$ cat src/rtl/result_writeback_pkg.sv
// Shared definitions for the result writeback path.
// Holds the default geometry constants, the writeback FSM state type, the
// result bundle layout for the default geometry and a helper that gives the
// flattened bundle width for any geometry.
package result_writeback_pkg;

    localparam int unsigned WB_DATA_WIDTH   = 16;
    localparam int unsigned WB_IMAGE_WIDTH  = 8;
    localparam int unsigned WB_IMAGE_HEIGHT = 8;
    localparam int unsigned WB_NUM_UNITS    = 2;
    localparam int unsigned WB_FIFO_DEPTH   = 2;
    localparam int unsigned WB_AW           = $clog2(WB_IMAGE_WIDTH * WB_IMAGE_HEIGHT);

    typedef enum logic [1:0] {
        StIdle,
        StLoad,
        StWrite,
        StDone
    } wb_state_e;

    // Bundle layout for the default geometry; parameterised instances use the
    // same field order {mask, relu, addr} in a flat vector.
    typedef struct packed {
        logic [WB_NUM_UNITS-1:0]               mask;
        logic [WB_NUM_UNITS*WB_DATA_WIDTH-1:0] relu;
        logic [WB_NUM_UNITS*WB_AW-1:0]         addr;
    } wb_bundle_t;

    function automatic int unsigned bundle_width(input int unsigned num_units,
                                                 input int unsigned data_width,
                                                 input int unsigned aw);
        return num_units + num_units * data_width + num_units * aw;
    endfunction

endpackage

$ cat src/rtl/result_writeback_fifo.sv
// result_fifo: small synchronous FIFO holding captured result bundles.
// Ports:
//   clk, reset    clock and asynchronous active-high reset
//   push, wdata   write one entry (caller guarantees space or a same-cycle pop)
//   pop, rdata    rdata shows the head entry; pop removes it
//   full, empty   occupancy flags
// DEPTH must be a power of two, at least 2. Pointers carry one extra wrap bit
// so full and empty are distinguishable when the index bits match.
module result_fifo
    import result_writeback_pkg::*;
#(
    parameter int unsigned WIDTH = 8,
    parameter int unsigned DEPTH = WB_FIFO_DEPTH
) (
    input  logic             clk,
    input  logic             reset,
    input  logic             push,
    input  logic [WIDTH-1:0] wdata,
    input  logic             pop,
    output logic [WIDTH-1:0] rdata,
    output logic             full,
    output logic             empty
);

    localparam int unsigned PW = $clog2(DEPTH);

    logic [PW:0]      wr_ptr_q;
    logic [PW:0]      rd_ptr_q;
    logic [WIDTH-1:0] mem_q [DEPTH];

    always_ff @(posedge clk or posedge reset) begin
        if (reset) begin
            wr_ptr_q <= '0;
            rd_ptr_q <= '0;
        end else begin
            if (push) wr_ptr_q <= wr_ptr_q + (PW + 1)'(1);
            if (pop)  rd_ptr_q <= rd_ptr_q + (PW + 1)'(1);
        end
    end

    // Storage needs no reset; entries are only read once written.
    always_ff @(posedge clk) begin
        if (push) mem_q[wr_ptr_q[PW-1:0]] <= wdata;
    end

    assign rdata = mem_q[rd_ptr_q[PW-1:0]];
    assign empty = (wr_ptr_q == rd_ptr_q);
    assign full  = (wr_ptr_q[PW] != rd_ptr_q[PW]) && (wr_ptr_q[PW-1:0] == rd_ptr_q[PW-1:0]);

endmodule

$ cat src/rtl/result_writeback.sv
// result_writeback: buffers ReLU result bundles from the compute units and
// writes every enabled unit's word to image memory, one at a time.
// Ports:
//   clk, reset        clock, asynchronous active-high reset
//   tpu_done          completion level; a 0->1 transition captures a bundle
//   done_array        per-unit enable mask captured with the bundle
//   relu_out          per-unit result words, unit i at [i*DATA_WIDTH +: DATA_WIDTH]
//   dest_addr         per-unit destination address, unit i at [i*AW +: AW]
//   mem_we/addr/wdata write request, held until mem_ready at a clock edge
//   mem_ready         memory accepts the current write
//   busy              FIFO non-empty or FSM not idle
//   wb_done           one-cycle pulse per bundle processed
//   overflow          sticky: a bundle was dropped because the FIFO was full
//   clear_overflow    synchronous clear of overflow (a same-cycle drop wins)
module result_writeback
    import result_writeback_pkg::*;
#(
    parameter int unsigned DATA_WIDTH   = WB_DATA_WIDTH,
    parameter int unsigned IMAGE_WIDTH  = WB_IMAGE_WIDTH,
    parameter int unsigned IMAGE_HEIGHT = WB_IMAGE_HEIGHT,
    parameter int unsigned NUM_UNITS    = WB_NUM_UNITS,
    parameter int unsigned FIFO_DEPTH   = WB_FIFO_DEPTH,
    localparam int unsigned AW          = $clog2(IMAGE_WIDTH * IMAGE_HEIGHT)
) (
    input  logic                            clk,
    input  logic                            reset,
    input  logic                            tpu_done,
    input  logic [NUM_UNITS-1:0]            done_array,
    input  logic [NUM_UNITS*DATA_WIDTH-1:0] relu_out,
    input  logic [NUM_UNITS*AW-1:0]         dest_addr,
    output logic                            mem_we,
    output logic [AW-1:0]                   mem_addr,
    output logic [DATA_WIDTH-1:0]           mem_wdata,
    input  logic                            mem_ready,
    output logic                            busy,
    output logic                            wb_done,
    output logic                            overflow,
    input  logic                            clear_overflow
);

    localparam int unsigned RW  = NUM_UNITS * DATA_WIDTH;
    localparam int unsigned DAW = NUM_UNITS * AW;
    localparam int unsigned BW  = bundle_width(NUM_UNITS, DATA_WIDTH, AW);
    localparam int unsigned IW  = (NUM_UNITS > 1) ? $clog2(NUM_UNITS) : 1;

    logic           tpu_done_q;
    logic           armed_q;
    logic           capture;
    logic           fifo_push;
    logic           fifo_pop;
    logic           fifo_full;
    logic           fifo_empty;
    logic [BW-1:0]  fifo_wdata;
    logic [BW-1:0]  fifo_rdata;

    logic [NUM_UNITS-1:0] head_mask;
    logic [RW-1:0]        head_relu;
    logic [DAW-1:0]       head_addr;

    wb_state_e            state_q;
    logic [NUM_UNITS-1:0] pend_q;   // enabled units not yet presented
    logic [RW-1:0]        relu_q;
    logic [DAW-1:0]       addr_q;

    // armed_q blocks a capture in the first cycle after reset, so a tpu_done
    // level that was already high when reset released is not taken as an edge.
    assign capture    = armed_q & tpu_done & ~tpu_done_q;
    assign fifo_pop   = (state_q == StLoad);
    assign fifo_push  = capture & (~fifo_full | fifo_pop);
    assign fifo_wdata = {done_array, relu_out, dest_addr};
    assign {head_mask, head_relu, head_addr} = fifo_rdata;
    assign busy       = ~fifo_empty | (state_q != StIdle);

    result_fifo #(
        .WIDTH (BW),
        .DEPTH (FIFO_DEPTH)
    ) u_fifo (
        .clk   (clk),
        .reset (reset),
        .push  (fifo_push),
        .wdata (fifo_wdata),
        .pop   (fifo_pop),
        .rdata (fifo_rdata),
        .full  (fifo_full),
        .empty (fifo_empty)
    );

    // Lowest enabled unit of either the head bundle (LOAD) or the remaining
    // units of the bundle being written (WRITE).
    logic [NUM_UNITS-1:0]  sel_src;
    logic [RW-1:0]         relu_src;
    logic [DAW-1:0]        addr_src;
    logic [IW-1:0]         sel_idx;
    logic                  sel_any;
    logic [NUM_UNITS-1:0]  sel_rest;
    logic [AW-1:0]         sel_addr;
    logic [DATA_WIDTH-1:0] sel_data;

    always_comb begin
        sel_src  = fifo_pop ? head_mask : pend_q;
        relu_src = fifo_pop ? head_relu : relu_q;
        addr_src = fifo_pop ? head_addr : addr_q;
        sel_idx  = '0;
        sel_any  = 1'b0;
        for (int i = NUM_UNITS - 1; i >= 0; i--) begin
            if (sel_src[i]) begin
                sel_idx = IW'(i);
                sel_any = 1'b1;
            end
        end
        sel_rest = sel_src & ~(NUM_UNITS'(1) << sel_idx);
        sel_addr = addr_src[sel_idx * AW +: AW];
        sel_data = relu_src[sel_idx * DATA_WIDTH +: DATA_WIDTH];
    end

    always_ff @(posedge clk or posedge reset) begin
        if (reset) begin
            state_q    <= StIdle;
            tpu_done_q <= 1'b0;
            armed_q    <= 1'b0;
            pend_q     <= '0;
            relu_q     <= '0;
            addr_q     <= '0;
            mem_we     <= 1'b0;
            mem_addr   <= '0;
            mem_wdata  <= '0;
            wb_done    <= 1'b0;
            overflow   <= 1'b0;
        end else begin
            tpu_done_q <= tpu_done;
            armed_q    <= 1'b1;
            wb_done    <= 1'b0;

            if (capture && fifo_full && !fifo_pop) begin
                overflow <= 1'b1;
            end else if (clear_overflow) begin
                overflow <= 1'b0;
            end

            unique case (state_q)
                StIdle: begin
                    if (!fifo_empty) state_q <= StLoad;
                end
                StLoad: begin
                    relu_q <= head_relu;
                    addr_q <= head_addr;
                    pend_q <= sel_rest;
                    if (sel_any) begin
                        state_q   <= StWrite;
                        mem_we    <= 1'b1;
                        mem_addr  <= sel_addr;
                        mem_wdata <= sel_data;
                    end else begin
                        state_q <= StDone;
                        wb_done <= 1'b1;
                    end
                end
                StWrite: begin
                    if (mem_ready) begin
                        if (sel_any) begin
                            mem_addr  <= sel_addr;
                            mem_wdata <= sel_data;
                            pend_q    <= sel_rest;
                        end else begin
                            mem_we  <= 1'b0;
                            state_q <= StDone;
                            wb_done <= 1'b1;
                        end
                    end
                end
                StDone: begin
                    state_q <= StIdle;
                end
                default: begin
                    state_q <= StIdle;
                end
            endcase
        end
    end

endmodule

$ cat config.mk
export PLATFORM = asap7
export DESIGN_NAME = result_writeback
export DESIGN_NICKNAME = d
export VERILOG_FILES = /design/src/rtl/result_writeback_pkg.sv /design/src/rtl/result_writeback_fifo.sv /design/src/rtl/result_writeback.sv
export SDC_FILE = /design/constraint.sdc
export NUM_CORES = 1
export LEC_CHECK = 0
export ABC_AREA = 1
export BUFFER_PORTS_ARGS = -buffer_cell BUFx2_ASAP7_75t_R
export CAP_MARGIN = 20
export CELL_PAD_IN_SITES_DETAIL_PLACEMENT = 0
export CELL_PAD_IN_SITES_GLOBAL_PLACEMENT = 1
export CORE_UTILIZATION = 40
export CORNER = TC
export DETAILED_ROUTE_END_ITERATION = 8
export HOLD_SLACK_MARGIN = 10.0
export PLACE_DENSITY_LB_ADDON = 0.1
export SYNTH_ARGS = -nofsm -noshare
export SYNTH_HDL_FRONTEND = slang
export SYNTH_SLANG_ARGS = --single-unit
$ cat constraint.sdc
# times in ps, capacitances in fF
create_clock -name clk -period 720 [get_ports clk]
set_clock_uncertainty 5 [all_clocks]
set_input_delay 36 -clock clk [delete_from_list [all_inputs] [get_ports clk]]
set_output_delay 36 -clock clk [all_outputs]
set_load 5 [all_outputs]
$ cat asap7_excerpts/config.mk
# Some lines of asap7/config.mk
# A value set with ?= is a default, which the design's own settings replace.
export DONT_USE_CELLS          = *x1p*_ASAP7* *xp*_ASAP7*
export DONT_USE_CELLS          += SDF* ICG*
export PLACE_DENSITY ?= 0.60
export MIN_ROUTING_LAYER       ?= M2
export MIN_CLK_ROUTING_LAYER   ?= M4
export MAX_ROUTING_LAYER       ?= M7
$ cat asap7_excerpts/tech.lef
# Some lines of asap7/lef/asap7_tech_1x_201209.lef
LAYER M2
  TYPE ROUTING ;
  DIRECTION HORIZONTAL ;
  WIDTH 0.018 ;
  PITCH 0.045 0.036 ;
END M2
LAYER M3
  TYPE ROUTING ;
  DIRECTION VERTICAL ;
  PITCH 0.036 ;
  WIDTH 0.018 ;
END M3
LAYER M4
  TYPE ROUTING ;
  DIRECTION HORIZONTAL ;
  PITCH 0.048 ;
  WIDTH 0.024 ;
END M4
LAYER M5
  TYPE ROUTING ;
  DIRECTION VERTICAL ;
  PITCH 0.048 ;
  WIDTH 0.024 ;
END M5
LAYER M6
  TYPE ROUTING ;
  DIRECTION HORIZONTAL ;
  PITCH 0.064 ;
  WIDTH 0.032 ;
END M6
LAYER M7
  TYPE ROUTING ;
  DIRECTION VERTICAL ;
  PITCH 0.064 ;
  WIDTH 0.032 ;
  TYPE ROUTING ;
  DIRECTION VERTICAL ;
END M7
# Some lines of asap7/lef/asap7sc7p5t_28_R_1x_220121a.lef
SITE asap7sc7p5t
  CLASS CORE ;
  SIZE 0.054 BY 0.270 ;
END asap7sc7p5t
$ cat asap7_excerpts/setRC.tcl
# Some lines of asap7/setRC.tcl
# kohm/um and fF/um, for estimates until the routed wires are extracted.
set_layer_rc -layer M2 -resistance 4.62311E-02 -capacitance 1.84542E-01
set_layer_rc -layer M3 -resistance 3.63251E-02 -capacitance 1.53955E-01
set_layer_rc -layer M4 -resistance 2.03083E-02 -capacitance 1.89434E-01
set_layer_rc -layer M5 -resistance 1.93005E-02 -capacitance 1.71593E-01
set_layer_rc -layer M6 -resistance 1.18619E-02 -capacitance 1.76146E-01
set_layer_rc -layer M7 -resistance 1.25311E-02 -capacitance 1.47030E-01
set_wire_rc -signal -resistance 3.23151E-02 -capacitance 1.73323E-01
set_wire_rc -clock -resistance 5.13971E-02 -capacitance 1.44549E-01
$ cat asap7_excerpts/cells.lib
/* Excerpt of the cell library that the flow read, with its values unchanged. Cells: for some kinds
   of gate, the type with the most instances after synthesis of the first run. Some cells of the
   worst setup path after synthesis of the first run are included. Some of that path's arcs have
   their delay table, in full. Units and nominal conditions, the same in each file, are given once.
   Other cells, attributes and tables are omitted. */
/* asap7/lib/NLDM/asap7sc7p5t_INVBUF_RVT_TT_nldm_220122.lib.gz */
library (asap7sc7p5t_INVBUF_RVT_TT_nldm_211120) {
  delay_model : table_lookup;
  capacitive_load_unit (1,ff);
  leakage_power_unit : "1pW";
  time_unit : "1ps";
  voltage_unit : "1V";
  nom_temperature : 25;
  nom_voltage : 0.7;
  operating_conditions (PVT_0P7V_25C) {
    process : 1;
    temperature : 25;
    voltage : 0.7;
  }
  lu_table_template (delay_template_7x7_x1) {
    variable_1 : input_net_transition;
    variable_2 : total_output_net_capacitance;
  }
  cell (INVx1_ASAP7_75t_R) {
    area : 0.04374;
    leakage_power () {
      value : 51.1588;
    }
    pin (Y) {
      direction : output;
      function : "!A";
      timing () {
        related_pin : "A";
        timing_sense : negative_unate;
        timing_type : combinational;
        cell_rise (delay_template_7x7_x1) {
          index_1 ("5, 10, 20, 40, 80, 160, 320");
          index_2 ("0.72, 1.44, 2.88, 5.76, 11.52, 23.04, 46.08");
          values ( \
            "6.90715, 9.84125, 15.5755, 26.9756, 49.6911, 95.0852, 185.841", \
            "8.69936, 11.6159, 17.3129, 28.738, 51.4415, 96.774, 187.526", \
            "11.5932, 15.2686, 21.1646, 32.4575, 55.0418, 100.506, 191.151", \
            "15.6899, 20.6986, 28.2361, 39.9619, 62.513, 107.798, 198.791", \
            "21.0838, 28.1233, 38.7407, 54.3196, 77.9532, 123.03, 213.516", \
            "28.5652, 38.3047, 53.061, 74.7708, 106.1, 154.007, 243.749", \
            "38.8422, 52.0426, 72.259, 102.852, 146.785, 210.057, 305.864" \
          );
        }
      }
    }
    pin (A) {
      direction : input;
      capacitance : 0.619928;
    }
  }
}
/* asap7/lib/NLDM/asap7sc7p5t_OA_RVT_TT_nldm_211120.lib.gz */
library (asap7sc7p5t_OA_RVT_TT_nldm_211120) {
  lu_table_template (delay_template_7x7_x1) {
    variable_1 : input_net_transition;
    variable_2 : total_output_net_capacitance;
  }
  cell (OAI21x1_ASAP7_75t_R) {
    area : 0.11664;
    pin (Y) {
      direction : output;
      function : "(!A1 * !A2) + (!B)";
      timing () {
        related_pin : "A2";
        timing_sense : negative_unate;
        timing_type : combinational;
        cell_rise (delay_template_7x7_x1) {
          index_1 ("5, 10, 20, 40, 80, 160, 320");
          index_2 ("0.72, 1.44, 2.88, 5.76, 11.52, 23.04, 46.08");
          values ( \
            "10.3322, 13.1683, 18.7966, 29.9517, 52.2451, 96.7766, 185.788", \
            "11.6909, 14.5349, 20.1832, 31.3675, 53.6559, 98.1501, 187.188", \
            "14.1583, 17.2087, 22.8561, 34.0502, 56.3046, 100.952, 189.98", \
            "17.7709, 21.4119, 27.9083, 39.3948, 61.8334, 106.403, 195.057", \
            "22.9054, 27.3503, 35.5232, 49.1045, 72.5953, 117.166, 206.036", \
            "29.9966, 36.0839, 46.4939, 63.1631, 91.4179, 138.746, 228.205", \
            "40.5997, 48.6266, 61.9226, 83.4973, 119.041, 175.968, 270.975" \
          );
        }
      }
    }
    pin (A1) {
      direction : input;
      capacitance : 1.1124;
    }
    pin (A2) {
      direction : input;
      capacitance : 0.952497;
    }
    pin (B) {
      direction : input;
      capacitance : 1.25069;
    }
  }
}
/* asap7/lib/NLDM/asap7sc7p5t_SEQ_RVT_TT_nldm_220123.lib */
library (asap7sc7p5t_SEQ_RVT_TT_nldm_220123) {
  cell (DFFHQNx1_ASAP7_75t_R) {
    area : 0.2916;
    leakage_power () {
      value : 229.737;
    }
    pin (QN) {
      direction : output;
      function : "IQN";
    }
    pin (CLK) {
      direction : input;
      capacitance : 0.474736;
    }
    pin (D) {
      direction : input;
      capacitance : 0.558822;
    }
    ff (IQN,IQNN) {
      clocked_on : "CLK";
      next_state : "!D";
    }
  }
}
/* asap7/lib/NLDM/asap7sc7p5t_SIMPLE_RVT_TT_nldm_211120.lib.gz */
library (asap7sc7p5t_SIMPLE_RVT_TT_nldm_211120) {
  cell (NAND2x1_ASAP7_75t_R) {
    area : 0.08748;
    leakage_power () {
      value : 91.2355;
    }
    pin (Y) {
      direction : output;
      function : "(!A) + (!B)";
    }
    pin (A) {
      direction : input;
      capacitance : 0.990183;
    }
    pin (B) {
      direction : input;
      capacitance : 0.990331;
    }
  }
  cell (NOR2x1_ASAP7_75t_R) {
    area : 0.08748;
    leakage_power () {
      value : 82.0628;
    }
    pin (Y) {
      direction : output;
      function : "(!A * !B)";
    }
    pin (A) {
      direction : input;
      capacitance : 1.00136;
    }
    pin (B) {
      direction : input;
      capacitance : 1.01718;
    }
  }
}
### Word-level counts from Yosys, hierarchy flattened

Memories as Yosys holds them, arrays and structs flattened.
Cells that the tools add are included.

* register bits after elaboration: 79
* memory bits (writable): 92
* bits of input ports: 51
* output and inout port bits: 26
* word-level logic and storage cells: 84
* memories: 1

* $add $sub $neg: 2
* multiply operators: 1
* equality and inequality tests: 11
* shifts and indexed selects: 3
* muxes and demuxes: 31
* bitwise operators: 10
* reductions and logical operators: 12

Memories
* u_fifo.mem_q: words 2, bits a word 46, rd ports 1, clocked after memory_dff 0, wr ports 1, RTL line result_writeback_fifo.sv:29 `logic [WIDTH-1:0] mem_q [DEPTH];`

Operator list (count)
* $mux 16: 2
* $mux 32: 1
* $pmux 16 s2: 1
* $shiftx 32x6->16: 1
* $mux 1: 13
* $mux 12: 1
* $mux 2: 6
* $mux 6: 2
* $pmux 6 s2: 1
* $shiftx 12x5->6: 1
* $ne 2x2->1 const B: 4
* $pmux 2 s4: 1
* $reduce_and 3->1: 2
* $reduce_bool 2->1: 3
* $add 2x1->2 const B: 2
* $eq 2x2->1 const B: 2
* $pmux 1 s2: 2
* $pmux 2 s2: 1
* $reduce_and 4->1: 1
* $and 1x1->1: 3
* $logic_and 1x1->1: 3
* $mul 1x2->3 const B: 1
* $not 1->1: 3
* $and 2x2->2: 1
* 11 further kinds: 12

### Longest topological paths before layout

Gate-level depths: netlist of the first run.

* depth in word-level cells: 10
* mapped depth: 11
* gate-level depth less buffers: 10

### Cells and area by module

Synthesis of the first run repeated with hierarchy kept, for this count alone.

* cell total of the unflattened synthesis: 1016
* area, all modules: 147.987 µm²

By module, submodules not included
* result_fifo: times used 1, cells an instance 630, area each 91.927 µm², seq. area each 28.344 µm²
* result_writeback: times used 1, cells an instance 386, area each 56.060 µm², seq. area each 28.052 µm²

### Worst setup path before layout of the first run

OpenSTA, ideal clock, no wires.

* path type: reg-to-reg
* from: register state_q[0]
* to: register mem_addr[0]
* library setup time: 24.8 ps
* arrival: 276.4 ps
* required time: 690.2 ps
* path slack: 413.7 ps
* cell stages (with the launch flop): 12
* path buffers: 1
* clock period less this slack: 306.3 ps
* path through: DFFASRHQNx1 -> INVx2 -> NOR2x1 -> INVx1 -> NOR2x1 -> INVx1 -> AND2x4 -> INVx2 -> NOR2x2 -> BUFx4f -> NAND2x1 -> OAI21x1

* cells in the longest elaborated chain, start to end: 9
* elaborated cells between the ends (all ways): 15
* classes of those cells: mul (1); eq/ne (3); shift (1); mux (8); reduce/logical (2)

Ends and longest elaborated chain
* start, declared: RTL line result_writeback.sv:60 `wb_state_e state_q;`
* start signal, assigned: RTL line result_writeback.sv:118 `state_q <= StIdle;`
* start signal, assigned: RTL line result_writeback.sv:142 `if (!fifo_empty) state_q <= StLoad;`
* start signal, assigned: RTL line result_writeback.sv:149 `state_q <= StWrite;`
* $eq 2x1->1: RTL line result_writeback.sv:68, result_writeback.sv:140
* $mux 2: RTL line result_writeback.sv:100 `sel_src = fifo_pop ? head_mask : pend_q;`
* $mux 1 (2 in series): RTL line result_writeback.sv:106 `if (sel_src[i]) begin`
* $mul 1x2->3: RTL line result_writeback.sv:112 `sel_addr = addr_src[sel_idx * AW +: AW];`
* $shiftx 12x5->6: RTL line result_writeback.sv:112
* $mux 6: RTL line result_writeback.sv:148, result_writeback.sv:160
* $mux 6: RTL line result_writeback.sv:159 `if (mem_ready) begin`
* $pmux 6 s2: RTL line result_writeback.sv:140 `unique case (state_q)`
* end signal, assigned: RTL line result_writeback.sv:151 `mem_addr <= sel_addr;`
* end signal, assigned: RTL line result_writeback.sv:161 `mem_addr <= sel_addr;`
* end, declared: RTL line result_writeback.sv:32 `output logic [AW-1:0] mem_addr,`

Several ways; a longest one is shown, not always the timed one. The select of a mux whose other input is x is not followed.
A chain may end at the register's enable or synchronous reset.

### Worst setup path after layout of the first run

* from: register state_q[1]
* to: memory u_fifo.mem_q[1][14] (netlist bit)

* cells in the longest elaborated chain, start to end: 5

Ends and longest elaborated chain
* $eq 2x1->1: RTL line result_writeback.sv:68 `assign fifo_pop = (state_q == StLoad);`
* $or 1x1->1: RTL line result_writeback.sv:69 `assign fifo_push = capture & (~fifo_full | fifo_pop);`
* $and 1x1->1: RTL line result_writeback.sv:69
* $mux 1: RTL line result_writeback_fifo.sv:43 `if (push) mem_q[wr_ptr_q[PW-1:0]] <= wdata;`
* $mux 1 (implied by the code): RTL line result_writeback_fifo.sv:43
* end, declared: RTL line result_writeback_fifo.sv:29

No other way between the ends.

### Use of the excerpt's cells after synthesis of the first run

Instances and area
* NAND2x1: count 161, total area 14.084 µm²
* NOR2x1: count 128, total area 11.197 µm²
* INVx1: count 101, total area 4.418 µm²
* DFFHQNx1: count 92, total area 26.827 µm²
* OAI21x1: count 89, total area 10.381 µm²
* other types (22): count 355, total area 60.361 µm²
* total: count 926, total area 127.269 µm²

### Slew, load and delay along the worst setup path after synthesis of the first run

OpenSTA, ideal clock, no wires.

* path type: reg-to-reg
* clock arrival at the launching flip-flop: 0.0 ps

Arcs
* DFFASRHQNx1: timing arc CLK -> QN, edge in and out rise -> fall, slew at the input 0.0 ps, fanout 2, output load 3.12 fF, cell delay 66.6 ps, output arrival 66.6 ps
* INVx2: timing arc A -> Y, edge in and out fall -> rise, slew at the input 39.7 ps, fanout 7, output load 4.31 fF, cell delay 23.8 ps, output arrival 90.4 ps
* NOR2x1: timing arc B -> Y, edge in and out rise -> fall, slew at the input 28.0 ps, fanout 2, output load 1.57 fF, cell delay 17.3 ps, output arrival 107.7 ps
* INVx1: timing arc A -> Y, edge in and out fall -> rise, slew at the input 17.9 ps, fanout 4, output load 4.37 fF, cell delay 26.2 ps, output arrival 133.9 ps
* NOR2x1: timing arc B -> Y, edge in and out rise -> fall, slew at the input 41.2 ps, fanout 2, output load 1.62 fF, cell delay 20.6 ps, output arrival 154.5 ps
* INVx1: timing arc A -> Y, edge in and out fall -> rise, slew at the input 21.4 ps, fanout 1, output load 0.99 fF, cell delay 13.3 ps, output arrival 167.8 ps
* AND2x4: timing arc B -> Y, edge in and out rise -> rise, slew at the input 14.9 ps, fanout 3, output load 3.39 fF, cell delay 22.4 ps, output arrival 190.1 ps
* INVx2: timing arc A -> Y, edge in and out rise -> fall, slew at the input 12.9 ps, fanout 4, output load 4.71 fF, cell delay 13.8 ps, output arrival 203.9 ps
* NOR2x2: timing arc B -> Y, edge in and out fall -> rise, slew at the input 18.1 ps, fanout 4, output load 4.21 fF, cell delay 18.1 ps, output arrival 222.0 ps
* BUFx4f: timing arc A -> Y, edge in and out rise -> rise, slew at the input 25.2 ps, fanout 10, output load 9.89 fF, cell delay 30.4 ps, output arrival 252.4 ps
* NAND2x1: timing arc B -> Y, edge in and out rise -> fall, slew at the input 25.8 ps, fanout 1, output load 0.95 fF, cell delay 12.0 ps, output arrival 264.5 ps
* OAI21x1: timing arc A2 -> Y, edge in and out fall -> rise, slew at the input 13.8 ps, fanout 1, output load 0.56 fF, cell delay 12.0 ps, output arrival 276.4 ps

* arrival: 276.4 ps
* required time: 690.2 ps
* path slack: 413.7 ps

==> impl_metrics.yaml, run 1 <==
sta:
  whs_ps: 14.7
  fin_crit_sh_pct: 75.7
  hold_violations: 0
  rsz0062_at_grt: "no"
  finalSetupViolCount: 0
  period_needed_ps: 545
  setup_tns_ps: 0
  fmax_mhz: 1840
  tightest_slew_ps: 249
  setup_ws_ps: 175
  slew_violations: 0
  max-slew-margin-rel_pct: 22.3
placed_design:
  gp_congestion: 0.529
  place_ws_ps: 199
  io_buffers: 76
  placed_area_um2: 135
  dp.final_hpwl_um: 1550
route:
  drt_wl_total_um: 2560
  post_drt_wl_per_cell_um: 1.84
  drt-initial-drc-count: 100
  drt_first_pass_iters: 3
  vias: 8486
  drc: 0
  viasPerCell: 6.11
  postRouteAntennaNets: 0
clocking:
  cts_resized: 0
  cts_made_buffers: 17
  postCtsHoldBufs: 197
  cts_sinks: 170
  cts_max_level: 4
  cts_buffer_depth: 2
  clock_latency_ps: 87
  cts_tree: "built"
  clkTransAtPathRegs_ps: 17
  cts_setup_buffers: 0
  clockRootBuffer: "BUFx4"
power:
  power_frac_seq_pct: 34.2
  internal_power_mw: 0.940
  p_clk_share_pct: 14.6
  leakage_nw: 110
  sw_frac_of_total_pct: 43.4
  combPwrFrac_pct: 51.2
  power.net_switching_mw: 0.721
  p_per_area_nw_per_um2: 10700
  peakVddDrop_uv: 3770
  power_mw: 1.66
synthesis:
  netlist_instances: 926
  synth-seq-cells: 170
  synth_cell_types: 27
  synth_top_cell_area_share_pct: 23.2
  ys_seq_area_share_pct: 44.3
  yosysTopAreaCell: "DFFASRHQNx1"
  syn-cell-area_um2: 127
  synth_area_leaders: "DFFASRHQNx1 23%, DFFHQNx1 21%, NAND2x1 11%"
  ys_warn_count: 1
  synth_area_per_cell_um2: 0.137
worst_setup_path:
  crit_buf_inv: 4
  setup.worst_path.start: "state_q[1]"
  r2r_slack_ps: 175
  cp_slowest_cell: "BUFx3"
  path_common_cell: "BUFx3"
  cp_top_family: "buffers and inverters"
  crit_chain: "BUFx3 > INVx2 > NOR2x2 > BUFx3 > OR3x1 > NAND2x2 > BUFx10 > OA21x2 > NOR2x1"
  crit_arrival_ps: 611
  critical_path_peak_fanout: 105
  cp-start-kind: "flop"
  cp.required_ps: 786
  r2r-start: "state_q[1]"
  critPathCaptureType: "flop"
  critPathMaxStageDelay_ps: 85
  ff2ff_path_depth: 9
  critPathKind: "flop to flop"
  crit_cells: 9
  r2r-end: "u_fifo.mem_q[1][14]"
  crit_path_end: "u_fifo.mem_q[1][14]"
finish:
  layout-drive-gt1-share_pct: 30.7
  final_common_cell: "BUFx2"
  mostFrequentLayoutCells: "274 x BUFx2, 161 x NAND2x1, 128 x NOR2x1"
  register_area_um2: 56.4
  antenna_cells: 0
  finalNetCount: 1296
  multi_input_area_um2: 59.9
  final_area_um2: 155
  fillCellCount: 1757
  syn_to_final_growth_pct: 21.6
status:
  status: "finished clean"
floorplanning:
  core_area_um2: 312
  die_area_um2: 394
  start_util_pct: 40.8
  die_x_um: 19.8
  row_count: 65
  io_pins: 77
  fp.dieH_um: 19.8
min_path:
  hold_class: "input port to asynchronous set/reset pin"
global_routing:
  grt_pass1_vias: 8217
  grt-ovfl-total: 0
  globalRouteTotalUtil_pct: 8.31
  grt_max_degree: 106
  grt_pass1_wl_um: 4100
flow_run:
  drv_cap: 0
==> metrics by stage <==
stage	util (%)	cells
2_1_floorplan	-	1004
3_3_place_gp	43.3	1159
3_5_place_dp	43.3	1159
4_1_cts	49.6	1388
5_1_grt	49.6	1388
6_report	49.6	1388
==> layout make-up <==
class	instances	share of cell area [%]
sequential	170	36.4
multi-input combinational	587	38.7
inverter	106	3.07
tap	130	2.45
timing repair buffer	284	13.6
clock inverter	10	0.763
tie	79	2.23
clock buffer	22	2.73
==> worst min-delay path by stage <==
stage | start | end | slack, ps | cells past startpoint
floorplan | tpu_done | tpu_done_q | 21 | 0
global placement | tpu_done | tpu_done_q | 39 | 1
detailed placement | tpu_done | tpu_done_q | 39 | 1
CTS | tpu_done | tpu_done_q | 11 | 5
global route | tpu_done | tpu_done_q | 11 | 5
finish | reset | mem_wdata[11] | 15 | 5
==> sequential cells by signal, summed over array words and instances (netlist names), 2 cells and up <==
name and count:
mem_addr 6, u_fifo.rd_ptr_q 2, relu_q 32, state_q 2, u_fifo.mem_q 92, u_fifo.wr_ptr_q 2, mem_wdata 16, addr_q 12
==> Yosys cell counts, drive strengths merged <==
library cell and number:
OR3 1, XNOR2 2, NAND3 2, AND2 2, AND3 2, NOR2 132, NAND2 163, BUF 62
XOR2 4, AOI21 25, OA21 49, NOR3 48, TIEHI 1, OAI21 89, DFFHQN 92, DFFASRHQN 78
INV 106, AO21 67, OAI22 1
==> logic make-up after synthesis <==
| group | share of synthesized area, % |
|---|---|
| xor gates and xnor gates | 0.756 |
| other | 0.0344 |
| DFF | 44.3 |
| and+or+nand+nor | 27.2 |
| AOI/OAI and AO/OA | 19.1 |
| buffers and inverters | 8.56 |
==> metal layers <==
layer  share of wire (%)  routed length (µm)  GRT usage, %
M6                     0                   0             0
M4                   5.3                 135          2.09
M2                    42                1080          19.2
M5                   2.1                  53          1.79
M7                     0                   0             0
M3                    50                1290          17.2
==> worst min-delay path, stage by stage <==
cell   delay (ps)
BUFx2          15
BUFx2          17
BUFx2          18
INVx2           8
BUFx2          48
==> power groups by stage <==
stage                     registers [mW]  logic [mW]  clock network [mW]
after floorplan                    0.565       0.765                   0
after global placement             0.578       0.837                   0
after detailed placement           0.578       0.839                   0
after CTS                          0.569       0.860               0.246
after global routing               0.575       0.902               0.254
final                              0.568       0.850               0.243
Note: power is estimated with default switching activity, not from simulation.
==> run 2, diff against run 1 <==
ABC_AREA = 0   (was 1)
clock period = 570 ps   (was 720 ps; I/O delays follow)
==> impl_metrics.yaml, run 2 <==
status:
  status: "finished clean"
global_routing:
  grt-ovfl-total: 0
  grt_max_degree: 73
  grt_pass1_vias: 7165
  globalRouteTotalUtil_pct: 7.81
  grt_pass1_wl_um: 3460
worst_setup_path:
  cp-start-kind: "flop"
  critPathCaptureType: "flop"
  critPathKind: "flop to flop"
  crit_arrival_ps: 491
  cp.required_ps: 642
  critical_path_peak_fanout: 60
sta:
  fin_crit_sh_pct: 73.4
  rsz0062_at_grt: "no"
  slew_violations: 0
  max-slew-margin-rel_pct: 29.6
  finalSetupViolCount: 0
  fmax_mhz: 2390
  setup_tns_ps: 0
  period_needed_ps: 419
  hold_violations: 0
  tightest_slew_ps: 225
placed_design:
  dp.final_hpwl_um: 1350
  gp_congestion: 0.533
  io_buffers: 76
  placed_area_um2: 115
  dp_cells: 973
floorplanning:
  start_util_pct: 40.7
  fp.dieH_um: 18.4
  io_pins: 77
  row_count: 60
  die_area_um2: 339
  die_x_um: 18.4
  core_area_um2: 265
finish:
  mostFrequentLayoutCells: "295 x BUFx2, 121 x INVx1, 93 x AO21x1"
  fillCellCount: 1420
  fin_cells: 1222
  layout-drive-gt1-share_pct: 42.4
  multi_input_area_um2: 39.7
  final_util_pct: 51.4
  final_common_cell: "BUFx2"
  syn_to_final_growth_pct: 26.2
  largest_reg_flops: 92
  final_area_um2: 136
  finalNetCount: 1140
  register_area_um2: 56.4
  antenna_cells: 0
synthesis:
  synth_top_cell_area_share_pct: 27.4
  synth_area_per_cell_um2: 0.146
  ys_warn_count: 1
  ys_seq_area_share_pct: 52.3
  synthArstFlopShare_pct: 45.9
  synth_ff_type: "DFFHQNx1"
  synth-seq-cells: 170
  yosysMostFrequentCell: "INVx1"
  syn-cell-area_um2: 108
  synth_area_leaders: "DFFASRHQNx1 27%, DFFHQNx1 25%, AO21x1 7.5%"
  yosysTopAreaCell: "DFFASRHQNx1"
  netlist_instances: 740
  synth_commonest_cells: "121 x INVx1, 93 x AO21x1, 92 x DFFHQNx1"
  synth_cell_types: 32
power:
  power_mw: 1.97
  p_per_area_nw_per_um2: 14400
  peakVddDrop_uv: 5610
  leakage_nw: 98.6
route:
  postRouteAntennaNets: 0
  drt_wl_total_um: 2160
  drt-initial-drc-count: 144
  drt_first_pass_iters: 4
  post_drt_wl_per_cell_um: 1.77
  drc: 0
  viasPerCell: 6.21
  vias: 7586
clocking:
  clkTransAtPathRegs_ps: 17
  cts_max_level: 4
  cts_setup_buffers: 0
  clock_latency_ps: 85
  clockRootBuffer: "BUFx4"
  cts_buffer_depth: 2
  cts_tree: "built"
  cts_sinks: 170
  cts_made_buffers: 17
flow_run:
  drv_cap: 0
min_path:
  hold_class: "input port to flop"
run 2: worst paths after layout:
path	to	start	cells past startpoint	slack, ps
max reg2reg	mem_wdata[0]	u_fifo.rd_ptr_q[0]	7	151
max in group asynchronous	addr_q[4]	reset	5	394
min	u_fifo.mem_q[1][15]	relu_out[3]	5	12
max	mem_wdata[0]	u_fifo.rd_ptr_q[0]	7	151
min reg2reg	u_fifo.mem_q[1][45]	u_fifo.mem_q[1][45]	1	46
min in group asynchronous	armed_q	reset	4	21
run 2: metrics by stage:
step / hold slack [ps] / setup WS [ps]
floorplan: 13.1 / 284
global placement: 30.2 / 163
detailed placement: 30.3 / 161
CTS: -28.3 / 158
global route: 10.1 / 139
finish: 12.4 / 151
run 2: cell families after synthesis:
logic type | after synthesis | share of synthesized area [%]
AOI/OAI and AO/OA | 238 | 23.2
xor gates and xnor gates | 7 | 1.05
buffers and inverters | 172 | 10.9
DFF | 170 | 52.3
other | 1 | 0.0406
and+or+nand+nor | 152 | 12.6
run 2: final cells by class:
class	count	area share, %
timing repair buffer	301	16.3
tap	120	2.57
tie	79	2.54
inverter	123	4.03
clock buffer	24	3.48
sequential	170	41.4
multi-input combinational	397	29.1
clock inverter	8	0.482
run 2: metal layers:
layer	wire length (µm)	global-route usage, %
M6	0	0
M3	979	14.5
M2	968	19.9
M7	0	0
M4	161	2.20
M5	50	1.90
run 2: critical path, stage by stage, from the launching register on:
cell and delay (ps):
DFFASRHQNx1 97, INVx6 52, BUFx3 72, NAND2x1 15, OA211x2 39, AO21x2 28, AO32x1 35, AO22x2 28
run 2: timing repair:
item	CTS	global route
setup endpoints to repair	0	0
resized for setup	0	0
hold buffers	202	15
endpoints found under the hold margin	144	58
run 2: report_power, final:
part | switching (mW) | internal [mW]
Combinational | 0.437 | 0.452
Sequential | 0.110 | 0.655
Clock | 0.135 | 0.177
Total | 0.682 | 1.28
==> run 3, diff against run 2 <==
clock period = 410 ps   (was 570 ps; I/O delays follow)
==> impl_metrics.yaml, run 3 (synthesized netlist as in run 2, its figures left out) <==
floorplanning:
  start_util_pct: 40.7
  row_count: 60
  core_area_um2: 265
  io_pins: 77
  fp.dieH_um: 18.4
  die_x_um: 18.4
  die_area_um2: 339
global_routing:
  globalRouteTotalUtil_pct: 8.06
  grt-ovfl-total: 0
  grt_max_degree: 79
  grt_pass1_wl_um: 3560
  grt_pass1_vias: 7094
worst_setup_path:
  ff2ff_path_depth: 8
  r2r-end: "mem_wdata[9]"
  cp_slowest_cell: "DFFASRHQNx1"
  critPathKind: "flop to flop"
  crit_arrival_ps: 442
  crit_buf_inv: 3
  critPathMaxStageDelay_ps: 65
  r2r-start: "u_fifo.rd_ptr_q[0]"
  critical_path_peak_fanout: 54
  cp-start-kind: "flop"
  crit_cells: 8
  setup.worst_path.start: "u_fifo.rd_ptr_q[0]"
  cp.required_ps: 481
  critPathCaptureType: "flop"
  crit_path_end: "mem_wdata[9]"
  cp_top_family: "compound AO/OA/AOI/OAI gates"
  crit_chain: "BUFx6f > INVx6 > BUFx24 > NAND2x1 > OA211x2 > AO21x1 > AO32x1 > AO22x2"
  r2r_slack_ps: 39
sta:
  hold_violations: 0
  max-slew-margin-rel_pct: 48.6
  period_needed_ps: 371
  slew_violations: 0
  tightest_slew_ps: 164
  finalSetupViolCount: 0
  rsz0062_at_grt: "no"
  setup_ws_ps: 39.3
  fmax_mhz: 2700
  fin_crit_sh_pct: 90.4
  setup_tns_ps: 0
placed_design:
  dp_cells: 984
  dp.final_hpwl_um: 1450
  io_buffers: 76
  place_ws_ps: 35.6
  gp_congestion: 0.538
  placed_area_um2: 117
clocking:
  clockRootBuffer: "BUFx4"
  cts_tree: "built"
  cts_resized: 0
  cts_buffer_depth: 2
  cts_made_buffers: 17
  cts_max_level: 4
  clkTransAtPathRegs_ps: 18
  clock_latency_ps: 86
  cts_sinks: 170
finish:
  finalNetCount: 1180
  fin_cells: 1262
  final_common_cell: "BUFx2"
  syn_to_final_growth_pct: 31.5
  largest_reg_flops: 92
  layout-drive-gt1-share_pct: 44.5
  final_area_um2: 142
  mostFrequentLayoutCells: "322 x BUFx2, 120 x INVx1, 93 x AO21x1"
  antenna_cells: 0
power:
  power_mw: 2.84
  p_per_area_nw_per_um2: 20000
  peakVddDrop_uv: 8670
  leakage_nw: 107
route:
  vias: 7809
  postRouteAntennaNets: 0
  wl_m4_um: 121
  viasPerCell: 6.19
  drc: 0
  drt-m2-wl_um: 1070
  drt_first_pass_iters: 3
  wl_m3_um: 1020
  post_drt_wl_per_cell_um: 1.79
  drt_wl_total_um: 2260
  drt-initial-drc-count: 172
  highest_layer: "M5"
flow_run:
  drv_cap: 0
min_path:
  hold_class: "input port to asynchronous set/reset pin"
status:
  status: "finished clean"
## run 3: cell count changes in the layout (fill, tap and decap cells not counted), moves of 2 or more
cell / previous run / this run
BUFx6f: 3 / 9
BUFx4f: 3 / 0
BUFx10: 16 / 18
INVx4: 0 / 2
CKINVDCx5p33: 0 / 2
INVx5: 2 / 0
BUFx2: 295 / 322
BUFx3: 5 / 10
INVx3: 4 / 0
BUFx24: 2 / 6
## run 3: cell type report
cell class | count | area [µm²]
sequential | 170 | 56.4
multi-input combinational | 397 | 39.7
tap | 120 | 3.50
inverter | 123 | 5.48
clock inverter | 6 | 1.05
tie | 79 | 3.46
timing repair buffer | 341 | 26.4
clock buffer | 26 | 5.85
fill | 1450 | 123
## run 3: worst min path at each step
stage                             from                  end  slack [ps]  depth (start not counted)
final                            reset   u_fifo.wr_ptr_q[1]          16                          6
after global routing          tpu_done           tpu_done_q          13                          6
after CTS                 relu_out[13]  u_fifo.mem_q[1][25]         -45                          2
after detailed placement      tpu_done           tpu_done_q          23                          1
after global placement        tpu_done           tpu_done_q          22                          1
after floorplan               tpu_done           tpu_done_q           5                          0
## run 3: tightest hold or removal path, stage by stage
cell and delay (ps):
BUFx2 15, BUFx2 17, BUFx2 18, INVx2 6
BUFx2 15, BUFx3 52
## run 3: what timing repair did
item,in CTS,in global routing
setup endpoints to repair,0,1
hold buffers,204,40
setup buffers,0,1
endpoints found under the hold margin,176,57
## run 3: metal layers
layer | vias up | track usage, %
M7 | - | 0
M6 | 0 | 0
M5 | 0 | 1.88
M4 | 39 | 1.80
M3 | 297 | 14.9
M2 | 4359 | 21.1
M1 | 3114 | -
## run 3: per-stage QoR
step,util [%],hold slack (ps)
after floorplan,-,5.12
after global placement,44.0,22.3
after detailed placement,44.0,22.5
after CTS,52.2,-45.5
after global routing,53.5,13.1
final,53.5,16.2
## run 3: report_power, final
group	internal, mW	switching, mW	leakage, nW	total, mW
clock network	0.310	0.197	9.68	0.506
logic	0.658	0.617	62.3	1.27
registers	0.911	0.149	34.5	1.06
total	1.88	0.962	107	2.84
